`src/rtl/nr_pkg.sv`:
```
// Shared encodings and elaboration helpers for the nr_reduce_pipe radix-3 reduction tree.
package nr_pkg;

  localparam logic [2:0] NR_OR   = 3'd0;
  localparam logic [2:0] NR_NOR  = 3'd1;
  localparam logic [2:0] NR_AND  = 3'd2;
  localparam logic [2:0] NR_NAND = 3'd3;
  localparam logic [2:0] NR_XOR  = 3'd4;
  localparam logic [2:0] NR_XNOR = 3'd5;

  typedef enum logic [1:0] {OpOr, OpAnd, OpXor} nr_op_e;

  function automatic int unsigned clog3(input int unsigned n);
    int unsigned p;
    int unsigned r;
    p = 1;
    r = 0;
    for (int i = 0; i < 32; i++) begin
      if (p < n) begin
        p = p * 3;
        r = r + 1;
      end
    end
    return r;
  endfunction

  function automatic int unsigned pow3(input int unsigned n);
    int unsigned p;
    p = 1;
    for (int unsigned i = 0; i < n; i++) p = p * 3;
    return p;
  endfunction

  // Reserved encodings fall through to OR so that they behave as NOR.
  function automatic nr_op_e base_op(input logic [2:0] mode);
    case (mode)
      NR_AND, NR_NAND: return OpAnd;
      NR_XOR, NR_XNOR: return OpXor;
      default:         return OpOr;
    endcase
  endfunction

  function automatic logic ident(input logic [2:0] mode);
    return base_op(mode) == OpAnd;
  endfunction

  function automatic logic is_inv(input logic [2:0] mode);
    case (mode)
      NR_OR, NR_AND, NR_XOR: return 1'b0;
      default:               return 1'b1;
    endcase
  endfunction

  function automatic logic op3(input nr_op_e op, input logic [2:0] x);
    case (op)
      OpAnd:   return &x;
      OpXor:   return ^x;
      default: return |x;
    endcase
  endfunction

endpackage

```
`src/rtl/nr_reduce_pipe_stage.sv`:
```
// nr_tree_stage: registers one pipeline word (data, valid, mode), then reduces it
// combinationally through LVL radix-3 levels, padding leaves with the mode's identity.
module nr_tree_stage
  import nr_pkg::*;
#(
  parameter int unsigned IN_W  = 9,
  parameter int unsigned LVL   = 1,
  parameter int unsigned OUT_W = (IN_W + pow3(LVL) - 1) / pow3(LVL)
) (
  input  logic             i_ck,
  input  logic             i_rst,
  input  logic             i_ce,
  input  logic             i_v,
  input  logic [2:0]       i_mode,
  input  logic [IN_W-1:0]  i_d,
  output logic             o_v,
  output logic [2:0]       o_mode,
  output logic [OUT_W-1:0] o_d
);

  localparam int unsigned PAD_W = OUT_W * pow3(LVL);

  // Bit offset of tree level k inside the flattened w_tree vector.
  function automatic int unsigned lvl_off(input int unsigned k);
    int unsigned s;
    s = 0;
    for (int unsigned i = 0; i < k; i++) s = s + PAD_W / pow3(i);
    return s;
  endfunction

  localparam int unsigned TOT_W = lvl_off(LVL + 1);

  logic              r_v;
  logic [2:0]        r_mode;
  logic [IN_W-1:0]   r_d;
  nr_op_e            w_op;
  logic              w_pad;
  logic [TOT_W-1:0]  w_tree;

  always_ff @(posedge i_ck) begin
    if (i_rst) begin
      r_v <= 1'b0;
    end else if (i_ce) begin
      r_v <= i_v;
    end
    if (i_ce) begin
      r_mode <= i_mode;
      r_d    <= i_d;
    end
  end

  assign w_op  = base_op(r_mode);
  assign w_pad = ident(r_mode);

  assign w_tree[IN_W-1:0] = r_d;
  if (PAD_W > IN_W) begin : g_pad
    assign w_tree[IN_W +: (PAD_W - IN_W)] = {(PAD_W - IN_W){w_pad}};
  end

  for (genvar k = 1; k <= LVL; k++) begin : g_lvl
    localparam int unsigned LW = PAD_W / pow3(k);
    for (genvar j = 0; j < LW; j++) begin : g_node
      assign w_tree[lvl_off(k) + j] = op3(w_op, w_tree[lvl_off(k - 1) + 3 * j +: 3]);
    end
  end

  assign o_d    = w_tree[lvl_off(LVL) +: OUT_W];
  assign o_v    = r_v;
  assign o_mode = r_mode;

endmodule

```
`src/rtl/nr_reduce_pipe.sv`:
```
// Pipelined radix-3 OR/NOR/AND/NAND/XOR/XNOR reduction of a WIDTH-bit vector.
// Define NR_STICKY_EN to add the SCLR input and the sticky-one ZS output.
module nr_reduce_pipe
  import nr_pkg::*;
#(
  parameter int unsigned WIDTH       = 9,
  parameter int unsigned LVL_PER_STG = 1
) (
  input  logic             CK,
  input  logic             RST,
  input  logic             CE,
  input  logic             VI,
  input  logic [2:0]       MODE,
  input  logic [WIDTH-1:0] D,
  output logic             VO,
  output logic             Z,
  output logic             ZN
`ifdef NR_STICKY_EN
  ,
  input  logic             SCLR,
  output logic             ZS
`endif
);

  localparam int unsigned LEVELS = clog3(WIDTH);
  localparam int unsigned STAGES = (LEVELS + LVL_PER_STG - 1) / LVL_PER_STG;

  // Width of the data entering stage s; segment STAGES is the single result bit.
  function automatic int unsigned seg_w(input int unsigned s);
    return (WIDTH + pow3(LVL_PER_STG * s) - 1) / pow3(LVL_PER_STG * s);
  endfunction

  function automatic int unsigned seg_off(input int unsigned s);
    int unsigned o;
    o = 0;
    for (int unsigned i = 0; i < s; i++) o = o + seg_w(i);
    return o;
  endfunction

  localparam int unsigned BUS_W = seg_off(STAGES + 1);

  logic [BUS_W-1:0]      w_bus;
  logic [STAGES:0]       w_v;
  logic [STAGES:0][2:0]  w_mode;
  logic                  w_res;
  logic                  r_vo;
  logic                  r_z;
  logic                  r_zn;

  assign w_bus[WIDTH-1:0] = D;
  assign w_v[0]           = VI;
  assign w_mode[0]        = MODE;

  for (genvar s = 0; s < STAGES; s++) begin : g_stg
    nr_tree_stage #(
      .IN_W  (seg_w(s)),
      .LVL   (LVL_PER_STG),
      .OUT_W (seg_w(s + 1))
    ) u_stage (
      .i_ck   (CK),
      .i_rst  (RST),
      .i_ce   (CE),
      .i_v    (w_v[s]),
      .i_mode (w_mode[s]),
      .i_d    (w_bus[seg_off(s) +: seg_w(s)]),
      .o_v    (w_v[s + 1]),
      .o_mode (w_mode[s + 1]),
      .o_d    (w_bus[seg_off(s + 1) +: seg_w(s + 1)])
    );
  end

  // Inversion uses the mode that travelled with this word, not the live MODE input.
  assign w_res = w_bus[seg_off(STAGES)] ^ is_inv(w_mode[STAGES]);

  always_ff @(posedge CK) begin
    if (RST) begin
      r_vo <= 1'b0;
      r_z  <= 1'b0;
      r_zn <= 1'b1;
    end else if (CE) begin
      r_vo <= w_v[STAGES];
      if (w_v[STAGES]) begin
        r_z  <= w_res;
        r_zn <= ~w_res;
      end
    end
  end

  assign VO = r_vo;
  assign Z  = r_z;
  assign ZN = r_zn;

`ifdef NR_STICKY_EN
  logic r_zs;

  always_ff @(posedge CK) begin
    if (RST) begin
      r_zs <= 1'b0;
    end else if (CE) begin
      if (w_v[STAGES] && w_res) begin
        r_zs <= 1'b1;
      end else if (SCLR) begin
        r_zs <= 1'b0;
      end
    end
  end

  assign ZS = r_zs;
`endif

endmodule

```
`config.mk`:
```
export PLATFORM = ihp-sg13g2
export DESIGN_NAME = nr_reduce_pipe
export DESIGN_NICKNAME = d
export VERILOG_FILES = /design/src/rtl/nr_pkg.sv /design/src/rtl/nr_reduce_pipe_stage.sv /design/src/rtl/nr_reduce_pipe.sv
export SDC_FILE = /design/constraint.sdc
export NUM_CORES = 1
export LEC_CHECK = 0
export BUFFER_PORTS_ARGS = -buffer_cell sg13g2_buf_4
export CAP_MARGIN = 0
export CORE_MARGIN = 20
export CORE_UTILIZATION = 50
export DETAILED_ROUTE_END_ITERATION = 10
export GPL_TIMING_DRIVEN = 0
export PLACE_DENSITY = 0.85
export RECOVER_POWER = 50
export SLEW_MARGIN = 0
export SYNTH_ARGS = -nofsm -noshare
export SYNTH_HDL_FRONTEND = slang
export SYNTH_SLANG_ARGS = --single-unit
```
`constraint.sdc`:
```
create_clock -name CK -period 1.25 [get_ports CK]
set_input_delay 0.125 -clock CK [delete_from_list [all_inputs] [get_ports CK]]
set_output_delay 0.125 -clock CK [all_outputs]
set_load 0.01 [all_outputs]
```
==> impl_results.md <==
* Number of buffers created by CTS at 5
* Hold Worst Slack at 0.0557 ns
* CTS tree: built
* Number of antenna violations at the first check in global routing at 0
* Number of cells produced by synthesis at 111
* Most frequent cells in the layout: 23 x sg13g2_dfrbpq_1, 23 x sg13g2_tiehi, 15 x sg13g2_mux2_1, 14 x sg13g2_nand2_1, 14 x sg13g2_buf_4
* Overflow left after global routing at 0
* Tot GR Track Use at 4.69%
* Number of tapcells at 0
* First-pass GRT wire length at 5410 um
* Worst VDD drop at 3.44 mV
* Wire length per cell at 21.3 um
* Die height at 105 um
* Area growth, synth to finish at 22.9%
* Sequential cell area fraction in the yosys report at 53.5%
* Unrepaired setup endpoints after global routing: false
* Via count of the first global-routing pass at 870
* Arrival time of the worst setup path at 1.22 ns
* DRC violation total after the first TritonRoute iteration at 77
* Status: finished clean
* Final Net Count at 177
* CP startpoint kind: flop
* Clock root cell: sg13g2_buf_2
* Num rows at 16
* Leakage power total at 96.3 nW
* Post-CTS Setup Repair Bufs at 0
* Longest Clk Path Bufs at 2
* Diodes inserted at 0
* Total standard cell area after synthesis at 2100 um2
* Clock-pin transition on the worst setup and hold timing paths at 0.07 ns
* Die ar. at 11000 um2
* Largest driver fanout on the critical path at 8
* Max-slew violation count at 0
* Final setup violation count at 0
* Actual slew at the worst max-slew pin at 0.245 ns
* First-pass iteration count of the detailed router at 4
* Total DRC errors in the routed layout at 0
* Latest clock arrival within the worst-skew pair at 0.20 ns
* Post-DP HPWL at 2760 um
* Unique cell type count in the Yosys netlist at 23
* Crit Path Class: flop to flop
* Class of the most critical hold timing path: input pin to flop
* Setup slack of the worst register-to-register path at 0.11 ns
* Average footprint of a synthesized cell at 19.0 um2
* Count of yosys warnings during synthesis at 1
* Highest achievable clock rate at 879 MHz
* Cells resized by post-CTS repair at 0
* Initial core utilization at 54.1%
* Non-filler instance count after layout at 160
* Ratio of cells with drive above 1 in the final layout at 14.4%
* Setup TNS after final layout at 0 ns
* Top-level port count at 19
* Hold Violations, Final at 0
* Power per cell area at 620 nW/um2
* Number of buffers added to fix hold violations after cts at 0
* Clock H-tree levels at 2
* Clock tree skew after final layout at 0.00286 ns
* Total of buffers placed on input and output ports at 17
* Global placer's final weighted congestion at 0.509
* Largest net degree at the start of global routing at 9
* Pins over their fanout limit at 0
* Final critical delay including setup and external delays at 1.14 ns
* Total core area at 3890 um2
* Synthesized flop and latch total at 23
* CTS sink cnt at 23
* Required time at the worst-slack endpoint at 1.34 ns
* Worst slew margin at 90.2%
* Number of nets still failing antenna checks after routing at 0
* Mean number of vias per cell at 5.38
* Die span in x at 105 um
* Routed vias at 860
* WL final at 3410 um
* Final critical-path share of the clock period at 91.0%
* Number of max-cap violations at 0
* Total placed cells including tap cells at 154
* Worst setup EP type: flop
[layer usage]
metal / wire, um / track usage, % / up-vias
Metal1: - / - / 480
Metal2: 2130 / 14.5 / 348
Metal3: 1140 / 5.20 / 32
Metal4: 144 / 0.452 / 0
Metal5: 0 / 0 / -
[Yosys cell counts (all sizes together)]
library cell  number  area share, %
nor3               1           0.43
nor2b              4            1.7
a221oi             4            2.8
xor2               4            2.8
and2               2           0.95
a22oi              2            1.0
nand2             14            4.8
mux2              17             15
dfrbpq            23             54
nand2b             7            3.0
nand3              1           0.43
o21ai              9            3.9
a21o               1           0.60
or2                3            1.3
tiehi              1           0.34
buf                4            2.3
inv                3           0.78
nor2               3            1.0
a21oi              8            3.4
[worst max-delay path, cell delays in order, from the launching register on]
cell,delay (ns)
sg13g2_dfrbpq_1,0.20
sg13g2_buf_8,0.08
sg13g2_buf_1,0.14
sg13g2_o21ai_1,0.11
sg13g2_nor2b_1,0.08
sg13g2_o21ai_1,0.08
sg13g2_a221oi_1,0.21
sg13g2_nand2b_1,0.12
[path summary, 6_finish.rpt]
path,from,end,cells after the start
worst min register to register,g_stg[0].u_stage.o_v$_SDFFE_PP0P_,g_stg[1].u_stage.o_v$_SDFFE_PP0P_,2
worst max-delay path,g_stg[1].u_stage.o_mode[0]$_DFFE_PP_,ZN$_SDFFE_PP1P_,7
worst max register to register,g_stg[1].u_stage.o_mode[0]$_DFFE_PP_,ZN$_SDFFE_PP1P_,7
worst min-delay path,RST,g_stg[1].u_stage.o_v$_SDFFE_PP0P_,2
[power by group]
part	internal (mW)	total, mW	switching [mW]
Clock	0.0825	0.233	0.151
Sequential	1.07	1.12	0.0588
Combinational	0.147	0.248	0.101
[area by class of cell]
class	instances	area, um2
clock inverters	1	5.44
repair buffers	21	276
tie cells	23	167
clock buffers	5	45.4
plain buffers	4	45.4
fillers	196	1300
flip-flops and latches	23	1130
multi-input cells	80	905
inverters	3	16.3
[flip-flops by register name (all words and copies together) (netlist names)]
signal / flops
g_stg.u_stage.r_d: 12
g_stg.u_stage.o_mode: 6
g_stg.u_stage.o_v: 2
VO: 1
Z: 1
ZN: 1
[per-stage QoR]
stage / setup WS, ns / area [um2] / utilization (%) / total power [mW]
after global placement: 0.299 / 2510 / 64.6 / 1.36
final: 0.113 / 2590 / 66.5 / 1.60
after CTS: 0.119 / 2590 / 66.6 / 1.61
after floorplan: 0.343 / 2260 / - / 1.31
after detailed placement: 0.144 / 2540 / 65.3 / 1.39
after global routing: 0.0269 / 2590 / 66.5 / 1.67
[cell families (layout without fill, tap and decap cells)]
logic type                Yosys count  count (layout)  share of synthesized area, %
muxes                              17              17                          14.8
buffers and inverters               7              34                          3.10
AOI/OAI and AO/OA                  24              24                          11.7
DFF                                23              23                          53.5
xor gates and xnor gates            4               4                          2.76
other                               1              23                         0.345
and+or+nand+nor                    35              35                          13.7
Note: power is estimated with default switching activity, not from simulation.
